$ cat src/rtl/universal_shift_register.sv
// Universal shift register (hold / shift L / shift R / load) with an autonomous burst mode.
// Optional rotate feature enabled by defining USR_ROTATE_EN.
module universal_shift_register #(
  parameter int               WIDTH     = 8,
  parameter logic [WIDTH-1:0] RESET_VAL = '0,
  parameter int               CNT_W     = $clog2(WIDTH + 1)
) (
  input  logic             clk,
  input  logic             reset,
  input  logic [1:0]       mode,
  input  logic [WIDTH-1:0] parallelIn,
  input  logic             serialInL,
  input  logic             serialInR,
  input  logic             start,
  input  logic [CNT_W-1:0] shiftLen,
  input  logic             dir,
  input  logic             rotate,
  output logic [WIDTH-1:0] parallelOut,
  output logic             serialOutL,
  output logic             serialOutR,
  output logic             busy,
  output logic             done,
  output logic             o_dbg_state
);

  // Handshake: start is a level sampled only in IDLE; a start seen while busy is dropped.
  // done is a one-cycle pulse that coincides with the first IDLE cycle after a burst.

  typedef enum logic {
    S_IDLE  = 1'b0,
    S_BURST = 1'b1
  } state_t;

  state_t           r_state;
  logic [WIDTH-1:0] r_reg;
  logic [CNT_W-1:0] r_rem;
  logic             r_dir;
  logic             r_busy;
  logic             r_done;

  state_t           w_state_n;
  logic [WIDTH-1:0] w_reg_n;
  logic [CNT_W-1:0] w_rem_n;
  logic             w_dir_n;
  logic             w_busy_n;
  logic             w_done_n;

  logic             w_in_l;
  logic             w_in_r;
  logic [CNT_W-1:0] w_eff_len;

`ifdef USR_ROTATE_EN
  assign w_in_l = rotate ? r_reg[WIDTH-1] : serialInL;
  assign w_in_r = rotate ? r_reg[0]       : serialInR;
`else
  logic w_unused_rotate;
  assign w_unused_rotate = rotate;
  assign w_in_l = serialInL;
  assign w_in_r = serialInR;
`endif

  // Requested lengths beyond the register width saturate.
  assign w_eff_len = (shiftLen > CNT_W'(WIDTH)) ? CNT_W'(WIDTH) : shiftLen;

  always_comb begin
    w_state_n = r_state;
    w_reg_n   = r_reg;
    w_rem_n   = r_rem;
    w_dir_n   = r_dir;
    w_busy_n  = r_busy;
    w_done_n  = 1'b0;
    case (r_state)
      S_IDLE: begin
        if (start) begin
          if (w_eff_len != '0) begin
            w_state_n = S_BURST;
            w_rem_n   = w_eff_len;
            w_dir_n   = dir;
            w_busy_n  = 1'b1;
          end else begin
            w_done_n  = 1'b1;
          end
        end else begin
          case (mode)
            2'b01:   w_reg_n = {r_reg[WIDTH-2:0], w_in_l};
            2'b10:   w_reg_n = {w_in_r, r_reg[WIDTH-1:1]};
            2'b11:   w_reg_n = parallelIn;
            default: w_reg_n = r_reg;
          endcase
        end
      end
      S_BURST: begin
        w_reg_n = r_dir ? {w_in_r, r_reg[WIDTH-1:1]} : {r_reg[WIDTH-2:0], w_in_l};
        w_rem_n = r_rem - CNT_W'(1);
        if (r_rem == CNT_W'(1)) begin
          w_state_n = S_IDLE;
          w_busy_n  = 1'b0;
          w_done_n  = 1'b1;
        end
      end
      default: w_state_n = S_IDLE;
    endcase
  end

  always_ff @(posedge clk or posedge reset) begin
    if (reset) begin
      r_state <= S_IDLE;
      r_reg   <= RESET_VAL;
      r_rem   <= '0;
      r_dir   <= 1'b0;
      r_busy  <= 1'b0;
      r_done  <= 1'b0;
    end else begin
      r_state <= w_state_n;
      r_reg   <= w_reg_n;
      r_rem   <= w_rem_n;
      r_dir   <= w_dir_n;
      r_busy  <= w_busy_n;
      r_done  <= w_done_n;
    end
  end

  assign parallelOut = r_reg;
  assign serialOutL  = r_reg[WIDTH-1];
  assign serialOutR  = r_reg[0];
  assign busy        = r_busy;
  assign done        = r_done;
  assign o_dbg_state = r_state;

endmodule

$ cat config.mk
export PLATFORM = ihp-sg13g2
export DESIGN_NAME = universal_shift_register
export DESIGN_NICKNAME = d
export VERILOG_FILES = /design/src/rtl/universal_shift_register.sv
export SDC_FILE = /design/constraint.sdc
export NUM_CORES = 1
export LEC_CHECK = 0
export ABC_AREA = 1
export BUFFER_PORTS_ARGS = -buffer_cell sg13g2_buf_2
export CAP_MARGIN = 20
export CORE_AREA = 25 25 88 91
export CTS_BUF_LIST = sg13g2_buf_16
export CTS_CLUSTER_DIAMETER = 100
export CTS_CLUSTER_SIZE = 6
export DETAILED_ROUTE_END_ITERATION = 8
export DIE_AREA = 0 0 113 116
export PLACE_DENSITY = 0.91
export SYNTH_ARGS = -nofsm -noshare
export SYNTH_HDL_FRONTEND = slang
export SYNTH_SLANG_ARGS = --single-unit
$ cat constraint.sdc
create_clock -name clk -period 1.6 [get_ports clk]
set_input_delay 0.24 -clock clk [delete_from_list [all_inputs] [get_ports clk]]
set_output_delay 0.24 -clock clk [all_outputs]
set_load 0.05 [all_outputs]
==> results of run 1 <==
-- worst max-delay path: cells and delay by family (launching register included) --
| kind | cells | cell delay, ns |
|---|---|---|
| flip-flops | 1 | 0.21 |
| AND/OR/NAND/NOR | 3 | 0.26 |
| AO/OA/AOI/OAI | 1 | 0.04 |
| buffers and inverters | 3 | 0.32 |
-- power by group through the flow --
stage | sequential, uW | combinational (uW) | clock [uW]
6_report | 985 | 1020 | 590
5_1_grt | 1010 | 1110 | 616
4_1_cts | 985 | 1030 | 597
3_5_place_dp | 986 | 1020 | 0
3_3_place_gp | 984 | 1000 | 0
2_1_floorplan | 1160 | 583 | 0
-- final timing paths --
| path | from | to | slack, ns | cells past startpoint |
|---|---|---|---|---|
| worst max-delay path | o_dbg_state | parallelOut[4] | 0.64 | 7 |
| worst min-delay path | dir | r_dir | 0.30 | 3 |
| worst max register to register | o_dbg_state | parallelOut[4] | 0.64 | 7 |
| worst min register to register | busy | busy | 0.30 | 2 |
| max in group asynchronous | reset | done | 0.88 | 3 |
| min in group asynchronous | reset | parallelOut[3] | 0.44 | 2 |
-- per-stage QoR --
step,instances,util
6_report,204,0.6434
5_1_grt,204,0.6434
4_1_cts,204,0.6434
2_1_floorplan,162,-
3_3_place_gp,199,0.5869
3_5_place_dp,199,0.5869
-- registers in the layout, indices dropped and copies added, names as in the netlist --
signal / count
busy: 1
done: 1
o_dbg_state: 1
parallelOut: 8
r_dir: 1
r_rem: 4
-- routing by layer --
layer / GRT usage / wire [um]
Metal2: 0.1220 / 2229
Metal5: 0 / 0
Metal3: 0.07811 / 2096
Metal4: 0 / 137
-- logic make-up (layout without fill, tap and decap cells) --
group,after synthesis,after routing,synth area share
AO/OA/AOI/OAI,17,17,0.07593
buffers and inverters,20,62,0.1165
flip-flops,16,16,0.3727
AND/OR/NAND/NOR,109,109,0.4349
-- final cells by class --
class	instances	area, sq um	area share
inverter	12	110.7	0.04290
timing repair buffer	45	384.7	0.1491
sequential	16	783.8	0.3038
clock buffer	5	226.8	0.08790
multi-input combinational	126	1074	0.4163
-- cells in the final DEF, fill, tap and decap left out --
master / netlist / final
sg13g2_nor3_1: 9 / 9
sg13g2_inv_8: 3 / 3
sg13g2_nand3_1: 29 / 29
sg13g2_o21ai_1: 3 / 3
sg13g2_nand2_2: 1 / 1
sg13g2_nor2_2: 6 / 6
sg13g2_buf_1: 3 / 13
sg13g2_nand2_1: 26 / 26
sg13g2_nor2b_1: 2 / 2
sg13g2_nor4_2: 1 / 1
sg13g2_nor2_1: 31 / 31
sg13g2_inv_4: 1 / 1
sg13g2_a21oi_2: 1 / 1
sg13g2_inv_2: 1 / 1
sg13g2_buf_2: 0 / 32
sg13g2_nand3b_1: 1 / 1
sg13g2_a21oi_1: 13 / 13
sg13g2_inv_1: 7 / 7
sg13g2_dfrbpq_1: 16 / 16
sg13g2_buf_16: 1 / 5
sg13g2_nand2b_1: 3 / 3
==> summary.txt, run 1 <==
Global routing
  – Number of antenna violations at the first check in global routing: 0
  – Global router's overall resource usage: 0.04900
  – GR Overflow Total: 0
  – Wire length of the first global-routing pass: 7070 um
  – Number of global-route vias before repair: 1,131
  – Largest net degree at the start of global routing: 9

Clocking
  – Hold buffers post-CTS: 0
  – TritonCTS clock tree: built
  – Clock transition at the registers of the reported paths: 0.02 ns
  – Inserted Clock Buffers: 5
  – Clk Latency, worst-skew pair: 0.13 ns
  – Number of setup buffers added after CTS: 0
  – Clock Root Buffer: sg13g2_buf_16
  – CTS max path bufs: 2
  – Clk sinks: 16
  – H-Tree Depth: 2
  – Resized Gates After CTS: 0

Critical path
  – Endpoint kind of the worst setup timing path: flip-flop
  – Signal arrival time at the worst endpoint: 0.97 ns
  – WP data required: 1.61 ns
  – Delay of the slowest critical-path stage: 0.21 ns
  – Slowest stage cell, crit path: sg13g2_dfrbpq_1
  – CP max FO: 8
  – Kind of critical path: reg2reg
  – Critical path startpoint category: flip-flop
  – Cell Chain, Critical Path: inv_4 -> nand2_1 -> nand2_2 -> buf_1 -> inv_8 -> nor2_1 -> a21oi_1

Yosys
  – Dominant cells by area after synthesis: sg13g2_dfrbpq_1 (37%), sg13g2_nand3_1 (13%), sg13g2_nor2_1 (11%)
  – Area share of the largest cell type after synthesis: 0.3727
  – Total nets after synthesis: 183
  – Flip-flop and latch count after synthesis: 16
  – Synthesized netlist cell count: 162
  – Library cell with the highest instance count after synthesis: sg13g2_nor2_1
  – Post-Synthesis Mean Instance Area: 12.98 sq um
  – Top_reg_cell synth: sg13g2_dfrbpq_1
  – Top cells by count, synth: sg13g2_nor2_1 (31), sg13g2_nand3_1 (29), sg13g2_nand2_1 (26)
  – Yosys warning count: 1
  – Cell type with the largest total area after synthesis: sg13g2_dfrbpq_1
  – Distinct cells, synth: 22
  – Mapped Area: 2103 sq um
  – Sequential-to-total area share from yosys stat: 0.3727

Placement
  – Post-placement worst setup slack: 0.5843 ns
  – Cell area after placement: 2353 sq um
  – Placer's final routability congestion estimate: 0.5712
  – Quantity of I/O buffers inserted on ports: 32
  – Dpl hpwl: 3525 um

Route
  – 1st-iter DRT viols: 87
  – Post-route ant nets: 0
  – Vias: 1,167
  – DRC Markers: 0
  – Final routed wirelength across all metal layers: 4463 um
  – Vias per cell: 5.721
  – Drt pass-1 iters: 4
  – Average wire length per cell after detail routing: 21.88 um

STA
  – Hold Violations, Final: 0
  – Worst Tran Pin Value: 0.2173 ns
  – Headroom to the max-slew limit: 0.9133
  – Total Negative Setup Slacks: 0 ns
  – Setup repair after global routing missed its margin: no
  – Final critical-path required period: 0.9578 ns
  – Worst clock skew: 0.001771 ns
  – Hold Worst Slack: 0.2991 ns
  – Max Clock Freq: 1044 MHz
  – Share of the cycle needed by the critical path after routing: 0.5986
  – Fin. max-slew vios: 0
  – Setup violations, final: 0
  – Max-fanout violation count: 0
  – Minimum setup slack in the final design: 0.6422 ns

Final layout
  – Share of cells above drive strength 1: 0.2500
  – Final layout net count: 227
  – Total inserted antenna cells: 0
  – Area growth from synthesis to layout: 22.69%
  – Finished layout cell area: 2580 sq um
  – Fill cell instance count of the final layout: 217

Floorplan
  – Die height: 116 um
  – Tap cell count: 0
  – Ports: 34
  – CORE AREA: 4010 sq um
  – Starting density of the core: 0.5244
  – Die outline width: 113 um
  – Die area: 13,110 sq um
  – Number of cell rows: 17

Pwr
  – Worst IR drop on VDD: 0.01860 V
  – Cell area power density: 1005 nW/um^2
  – Sw Ratio: 0.3656
  – Seq pwr share: 0.380
  – Leakage power summed over all cells: 0.1055 uW
  – Switching pwr: 948.1 uW
  – Clock power frac: 0.228
  – Combinational cell fraction of total power: 0.393
  – Total design power: 2593 uW
  – Internal power: 1645 uW

Outcome
  – Outcome: finished clean

Job
  – Max cap viols: 0

Hold path
  – Worst min path class: in2reg
No activity file was read; power rests on OpenSTA's default activity.
==> run 2: changes to the inputs <==
- CORE_AREA: 25 25 88 91 -> 25 25 89 92
- DIE_AREA: 0 0 113 116 -> 0 0 114 117
- PLACE_DENSITY: 0.91 -> 0.89
- clock period: 1.6 -> 1 ns (I/O delays scaled with it)
==> run 2 against run 1 <==
Effect of this change:
- clock skew is essentially flat
- critical path depth fell by 1
- core utilization down 0.17 points
- sequential share of layout area decreased by 0.38 points
- critical endpoint is now parallelOut[7]
- largest cell class unchanged
- highest routed layer unchanged
==> summary.txt, run 2 (synthesis gave the netlist of run 1 again) <==
Outcome
  – Outcome: finished clean (unchanged)

Clocking
  – Clk sinks: 16 (unchanged)
  – Clock transition at the registers of the reported paths: 0.02 ns (about the same)
  – CTS max path bufs: 2 (unchanged)
  – Number of setup buffers added after CTS: 0 (unchanged)
  – Resized Gates After CTS: 0 (unchanged)
  – TritonCTS clock tree: built (unchanged)
  – Inserted Clock Buffers: 5 (unchanged)
  – Hold buffers post-CTS: 0 (unchanged)
  – Clk Latency, worst-skew pair: 0.13 ns (about the same)
  – Clock Root Buffer: sg13g2_buf_16 (unchanged)
  – H-Tree Depth: 2 (unchanged)

Floorplan
  – Die area: 13,340 sq um (was 13,110 sq um)
  – Tap cell count: 0 (unchanged)
  – Number of cell rows: 17 (unchanged)
  – Die outline width: 114 um (was 113 um)
  – Ports: 34 (unchanged)
  – Starting density of the core: 0.5165 (was 0.5244)
  – Die height: 117 um (was 116 um)
  – CORE AREA: 4072 sq um (was 4010 sq um)

Pwr
  – Cell area power density: 1611 nW/um^2 (was 1005 nW/um^2)
  – Switching pwr: 1558 uW (was 948.1 uW)
  – Internal power: 2651 uW (was 1645 uW)
  – Seq pwr share: 0.376 (was 0.380)
  – Clock power frac: 0.226 (was 0.228)
  – Combinational cell fraction of total power: 0.399 (was 0.393)
  – Leakage power summed over all cells: 0.1103 uW (was 0.1055 uW)
  – Sw Ratio: 0.3702 (was 0.3656)
  – Total design power: 4210 uW (was 2593 uW)
  – Worst IR drop on VDD: 0.01618 V (was 0.01860 V)

Route
  – Post-route ant nets: 0 (unchanged)
  – DRC Markers: 0 (unchanged)
  – 1st-iter DRT viols: 86 (was 87)
  – Final routed wirelength across all metal layers: 4705 um (was 4463 um)
  – Length of routed wiring on Metal2: 2450 um (was 2229 um)
  – Detail Route Metal3 WL: 1989 um (was 2096 um)
  – Average wire length per cell after detail routing: 22.84 um (was 21.88 um)
  – Vias per cell: 5.937 (was 5.721)
  – Routed wl Metal4: 264 um (was 137 um)
  – Vias: 1,223 (was 1,167)
  – Drt pass-1 iters: 4 (unchanged)

Hold path
  – Worst Min Path Start: dir (unchanged)
  – Worst hold path endpoint: r_dir (unchanged)
  – Worst hold stages: 3 (unchanged)
  – Worst min path class: in2reg (unchanged)

Critical path
  – WP data required: 1.01 ns (was 1.61 ns)
  – R2R cell count: 6 (was 7)
  – R2R Setup Slk: 0.1 ns (was 0.64 ns)
  – Worst reg2reg startpoint: o_dbg_state (unchanged)
  – Signal arrival time at the worst endpoint: 0.91 ns (was 0.97 ns)
  – Slowest stage cell, crit path: sg13g2_dfrbpq_1 (unchanged)
  – Endpoint of the most critical register-to-register path: parallelOut[7] (was parallelOut[4])
  – Critical path startpoint category: flip-flop (unchanged)
  – Buffering stage count on the worst path with inverters included: 2 (was 3)
  – Kind of critical path: reg2reg (unchanged)
  – CP max FO: 8 (unchanged)
  – Delay of the slowest critical-path stage: 0.22 ns (was 0.21 ns)
  – Endpoint kind of the worst setup timing path: flip-flop (unchanged)
  – Cell type group with the largest total delay on the critical path: simple AND/OR/NAND/NOR gates (was buffers and inverters)
  – Cell Chain, Critical Path: inv_4 -> nand2_1 -> nand2_2 -> buf_1 -> nor2_1 -> a21oi_1 (was inv_4 -> nand2_1 -> nand2_2 -> buf_1 -> inv_8 -> nor2_1 -> a21oi_1)

Global routing
  – GR Overflow Total: 0 (unchanged)
  – Number of global-route vias before repair: 1,182 (was 1,131)
  – Wire length of the first global-routing pass: 7531 um (was 7070 um)
  – Global router's overall resource usage: 0.05109 (was 0.04900)
  – Number of antenna violations at the first check in global routing: 0 (unchanged)
  – Largest net degree at the start of global routing: 9 (unchanged)

Final layout
  – Most used cells in the layout excluding fill and tap cells: sg13g2_buf_2 (33), sg13g2_nor2_1 (31), sg13g2_nand3_1 (29) (was sg13g2_buf_2 (32), sg13g2_nor2_1 (31), sg13g2_nand3_1 (29))
  – Share of cells above drive strength 1: 0.2573 (was 0.2500)
  – Area growth from synthesis to layout: 24.25% (was 22.69%)
  – Flip-flop count of the largest register after layout: 8 (unchanged)
  – Final std cells w/o fill: 206 (was 204)
  – Leading cell type in the layout, fill and taps excluded: sg13g2_buf_2 (unchanged)
  – Total inserted antenna cells: 0 (unchanged)
  – Final layout net count: 229 (was 227)

Job
  – Max cap viols: 0 (unchanged)

STA
  – Headroom to the max-slew limit: 0.9206 (was 0.9133)
  – Max Clock Freq: 1111 MHz (was 1044 MHz)
  – Setup violations, final: 0 (unchanged)
  – Hold Violations, Final: 0 (unchanged)
  – Setup repair after global routing missed its margin: no (unchanged)
  – Share of the cycle needed by the critical path after routing: 0.9005 (was 0.5986)
  – Worst Tran Pin Value: 0.1992 ns (was 0.2173 ns)
  – Worst clock skew: 0.002125 ns (was 0.001771 ns)
  – Max-fanout violation count: 0 (unchanged)
  – Final critical-path required period: 0.9005 ns (was 0.9578 ns)
  – Total Negative Setup Slacks: 0 ns (unchanged)
  – Fin. max-slew vios: 0 (unchanged)

Placement
  – Quantity of I/O buffers inserted on ports: 32 (unchanged)
  – Placer's final routability congestion estimate: 0.5595 (was 0.5712)
  – Placed cell count: 201 (was 199)
  – Dpl hpwl: 3662 um (was 3525 um)
## run 2: how the worst max path moves through the flow
stage                           start             end  slack, ns  cells past startpoint
after floorplan           o_dbg_state            done       0.11                      4
after global placement    o_dbg_state  parallelOut[7]       0.14                      6
after detailed placement  o_dbg_state  parallelOut[7]       0.11                      6
after CTS                 o_dbg_state  parallelOut[7]       0.10                      6
after global routing      o_dbg_state  parallelOut[6]       0.05                      6
final                     o_dbg_state  parallelOut[7]        0.1                      6
## run 2: stage by stage
step           cell area (sq um)    util  setup slack (ns)  hold slack, ns
2_1_floorplan               2103       -            0.1106          0.2641
3_3_place_gp                2386  0.5860            0.1429          0.2776
3_5_place_dp                2386  0.5860            0.1062          0.2833
4_1_cts                     2613  0.6417            0.1025          0.1966
5_1_grt                     2613  0.6417           0.05082          0.2122
6_report                    2613  0.6417           0.09954          0.2015
## run 2: power by group through the flow
stage	Sequential, uW	Clock (uW)	Combinational (uW)
CTS	1580	953	1690
finish	1580	950	1680
detailed placement	1580	0	1670
global placement	1580	0	1630
floorplan	1860	0	933
global route	1630	978	1850
## run 2: area by class of cell
cell class | instances | area [sq um]
clock buffers | 5 | 226.8
inverters | 12 | 110.7
flip-flops and latches | 16 | 783.8
multi-input cells | 126 | 1074
fillers | 215 | 1459
repair buffers | 47 | 417.3
## run 2: per-layer routing
layer   part of all wire  track usage  vias to the layer above
Metal2              0.52       0.1354                      537
Metal1                 -            -                      632
Metal4             0.056            0                        0
Metal5                 0            0                        -
Metal3              0.42      0.07472                       54
## run 2: worst min-delay path, stage by stage
cell,delay [ns]
sg13g2_buf_2,0.06
sg13g2_nor2_1,0.06
sg13g2_a21oi_1,0.03
==> run 3: changes to the inputs <==
- ABC_AREA: 1 -> default
- CORE_AREA: 25 25 89 92 -> 25 25 88 91
- DIE_AREA: 0 0 114 117 -> 0 0 113 116
- PLACE_DENSITY: 0.89 -> 0.83
==> run 3 against run 2 <==
Effect of this change:
- maximum frequency grew 3.9%
- register-to-register slack better by 0.03 ns
- first-iteration DRC count shrank 15%
- non-clock buffer count decreased by 5
- largest cell class unchanged
- wire length decreased by 15%
- critical path type unchanged
- die area is 1.7% lower
- sequential power fell by 4%
- combinational power fell by 18%
- highest routed layer unchanged
- synthesized cell count shrank 34%
==> summary.txt, run 3 <==
Critical path
  – Critical path startpoint category: flip-flop (unchanged)
  – Signal arrival time at the worst endpoint: 0.86 ns (was 0.91 ns)
  – Kind of critical path: reg2reg (unchanged)
  – CP max FO: 8 (unchanged)
  – Endpoint kind of the worst setup timing path: flip-flop (unchanged)
  – WP data required: 1.00 ns (was 1.01 ns)

Route
  – Average wire length per cell after detail routing: 27.24 um (was 22.84 um)
  – DRC Markers: 0 (unchanged)
  – Vias per cell: 6.164 (was 5.937)
  – Drt pass-1 iters: 4 (unchanged)
  – Vias: 900 (was 1,223)
  – Post-route ant nets: 0 (unchanged)
  – Final routed wirelength across all metal layers: 3977 um (was 4705 um)
  – 1st-iter DRT viols: 73 (was 86)

STA
  – Share of the cycle needed by the critical path after routing: 0.8665 (was 0.9005)
  – Worst clock skew: 0.001544 ns (was 0.002125 ns)
  – Fin. max-slew vios: 0 (unchanged)
  – Headroom to the max-slew limit: 0.9185 (was 0.9206)
  – Setup violations, final: 0 (unchanged)
  – Worst Tran Pin Value: 0.2044 ns (was 0.1992 ns)
  – Max-fanout violation count: 0 (unchanged)
  – Setup repair after global routing missed its margin: no (unchanged)
  – Max Clock Freq: 1154 MHz (was 1111 MHz)
  – Minimum setup slack in the final design: 0.1335 ns (was 0.09954 ns)
  – Total Negative Setup Slacks: 0 ns (unchanged)
  – Hold Violations, Final: 0 (unchanged)
  – Final critical-path required period: 0.8665 ns (was 0.9005 ns)

Clocking
  – TritonCTS clock tree: built (unchanged)
  – CTS max path bufs: 2 (unchanged)
  – Number of setup buffers added after CTS: 0 (unchanged)
  – Resized Gates After CTS: 0 (unchanged)
  – Inserted Clock Buffers: 5 (unchanged)
  – Hold buffers post-CTS: 0 (unchanged)
  – Clock Root Buffer: sg13g2_buf_16 (unchanged)
  – H-Tree Depth: 2 (unchanged)
  – Clk Latency, worst-skew pair: 0.13 ns (about the same)
  – Clk sinks: 16 (unchanged)
  – Clock transition at the registers of the reported paths: 0.02 ns (about the same)

Floorplan
  – CORE AREA: 4010 sq um (was 4072 sq um)
  – Die outline width: 113 um (was 114 um)
  – Number of cell rows: 17 (unchanged)
  – Starting density of the core: 0.4489 (was 0.5165)
  – Die area: 13,110 sq um (was 13,340 sq um)
  – Die height: 116 um (was 117 um)
  – Ports: 34 (unchanged)
  – Tap cell count: 0 (unchanged)

Yosys
  – Complex-gate fraction of the synthesized area: 0.1954 (was 0.07593)
  – Combinational family with the most area after synthesis: compound AO/OA/AOI/OAI gates (was simple AND/OR/NAND/NOR gates)
  – Area share of xor/xnor cells in the synthesized design: 0 (unchanged)
  – Synthesized netlist cell count: 107 (was 162)
  – Cell type with the largest total area after synthesis: sg13g2_dfrbpq_1 (unchanged)
  – Flip-flop and latch count after synthesis: 16 (unchanged)
  – Multiplexer share of the synthesized area: 0.1714 (was 0)
  – Library cell with the highest instance count after synthesis: sg13g2_o21ai_1 (was sg13g2_nor2_1)
  – Top cells by count, synth: sg13g2_o21ai_1 (20), sg13g2_mux2_1 (17), sg13g2_dfrbpq_1 (16) (was sg13g2_nor2_1 (31), sg13g2_nand3_1 (29), sg13g2_nand2_1 (26))
  – Sequential-to-total area share from yosys stat: 0.4356 (was 0.3727)
  – Dominant cells by area after synthesis: sg13g2_dfrbpq_1 (44%), sg13g2_mux2_1 (17%), sg13g2_o21ai_1 (10%) (was sg13g2_dfrbpq_1 (37%), sg13g2_nand3_1 (13%), sg13g2_nor2_1 (11%))
  – Total nets after synthesis: 128 (was 183)
  – Area share of the largest cell type after synthesis: 0.4356 (was 0.3727)
  – Top_reg_cell synth: sg13g2_dfrbpq_1 (unchanged)
  – Yosys warning count: 1 (unchanged)
  – Post-Synthesis Mean Instance Area: 16.82 sq um (was 12.98 sq um)
  – Basic-gate share of the synthesized area counting and, or, nand and nor cells: 0.1412 (was 0.4349)
  – Mapped Area: 1800 sq um (was 2103 sq um)
  – Distinct cells, synth: 24 (was 22)

Global routing
  – Global router's overall resource usage: 0.04282 (was 0.05109)
  – GR Overflow Total: 0 (unchanged)
  – Largest net degree at the start of global routing: 9 (unchanged)
  – Wire length of the first global-routing pass: 6177 um (was 7531 um)
  – Number of antenna violations at the first check in global routing: 0 (unchanged)
  – Number of global-route vias before repair: 931 (was 1,182)

Final layout
  – Most used cells in the layout excluding fill and tap cells: sg13g2_buf_2 (34), sg13g2_o21ai_1 (20), sg13g2_mux2_1 (17) (was sg13g2_buf_2 (33), sg13g2_nor2_1 (31), sg13g2_nand3_1 (29))
  – Flip-flop count of the largest register after layout: 8 (unchanged)
  – Multi-input combinational cell area: 914.5 sq um (was 1074 sq um)
  – Leading cell type in the layout, fill and taps excluded: sg13g2_buf_2 (unchanged)
  – Final layout net count: 169 (was 229)
  – Area growth from synthesis to layout: 28.23% (was 24.25%)
  – Area taken by flip-flops and latches: 783.8 sq um (unchanged)
  – Fill cell instance count of the final layout: 224 (was 215)
  – Total inserted antenna cells: 0 (unchanged)
  – Share of cells above drive strength 1: 0.2808 (was 0.2573)

Pwr
  – Clock power frac: 0.246 (was 0.226)
  – Combinational cell fraction of total power: 0.360 (was 0.399)
  – Internal power: 2583 uW (was 2651 uW)
  – Seq pwr share: 0.394 (was 0.376)
  – Worst IR drop on VDD: 0.006205 V (was 0.01618 V)
  – Switching pwr: 1252 uW (was 1558 uW)
  – Cell area power density: 1662 nW/um^2 (was 1611 nW/um^2)
  – Sw Ratio: 0.3264 (was 0.3702)
  – Leakage power summed over all cells: 0.1226 uW (was 0.1103 uW)

Outcome
  – Outcome: finished clean (unchanged)

Placement
  – Dpl hpwl: 3147 um (was 3662 um)
  – Post-placement worst setup slack: 0.1205 ns (was 0.1062 ns)
  – Placer's final routability congestion estimate: 0.4789 (was 0.5595)
  – Quantity of I/O buffers inserted on ports: 32 (unchanged)

Hold path
  – Worst min path class: in2reg (unchanged)

Job
  – Max cap viols: 0 (unchanged)
run 3: cell types whose count changed after synthesis, sizes merged, moves of 9 or more:
cell and delta:
nand2 -26, nor2 -32, nand3 -28, a21oi -11
inv -9, a22oi +9, o21ai +17, mux2 +17
run 3: cells by family (layout without fill, tap and decap cells):
kind of cell	count (synthesis)	after routing
AOI/OAI and AO/OA	35	35
buffers and inverters	11	50
DFF	16	16
muxes	17	17
and+or+nand+nor	28	28
run 3: power groups by stage:
| stage | combinational (uW) | sequential [uW] | clock [uW] |
|---|---|---|---|
| 3_5_place_dp | 1370 | 1520 | 0 |
| 2_1_floorplan | 773 | 1760 | 0 |
| 4_1_cts | 1380 | 1510 | 950 |
| 3_3_place_gp | 1330 | 1500 | 0 |
| 6_report | 1380 | 1510 | 944 |
| 5_1_grt | 1500 | 1550 | 977 |
run 3: area by class of cell:
type | count | share of cell area
timing repair buffer | 42 | 0.1588
inverter | 3 | 0.007075
clock buffer | 5 | 0.09827
multi-input combinational | 80 | 0.3962
sequential | 16 | 0.3396
run 3: layer usage:
layer / vias up / global-route usage / routed length [um]
Metal1: 474 / - / -
Metal2: 403 / 0.1248 / 2462
Metal3: 23 / 0.05375 / 1397
Metal4: 0 / 0 / 117
Metal5: - / 0 / 0
run 3: stage by stage:
step	std cells	util	power, uW	hold slack, ns	cell area, sq um
3_5_place_dp	141	0.5190	2893	0.2923	2081
3_3_place_gp	141	0.5190	2839	0.2820	2081
6_report	146	0.5756	3835	0.2135	2308
5_1_grt	146	0.5756	4026	0.2155	2308
4_1_cts	146	0.5756	3847	0.2107	2308
2_1_floorplan	107	-	2535	0.2658	1800
run 3: path summary, 6_finish.rpt:
path,start,end,cells after the start,slack [ns]
worst max-delay path,o_dbg_state,parallelOut[0],4,0.13
worst min-delay path,dir,r_dir,2,0.21
worst max register to register,o_dbg_state,parallelOut[0],4,0.13
worst min register to register,r_rem[0],r_rem[0],1,0.29
max in group asynchronous,reset,r_rem[1],3,0.47
min in group asynchronous,reset,busy,2,0.32
run 3: critical path, cell delays in order, from the launching register on:
cell,delay [ns]
sg13g2_dfrbpq_1,0.25
sg13g2_buf_1,0.13
sg13g2_buf_1,0.19
sg13g2_a22oi_1,0.12
sg13g2_o21ai_1,0.06
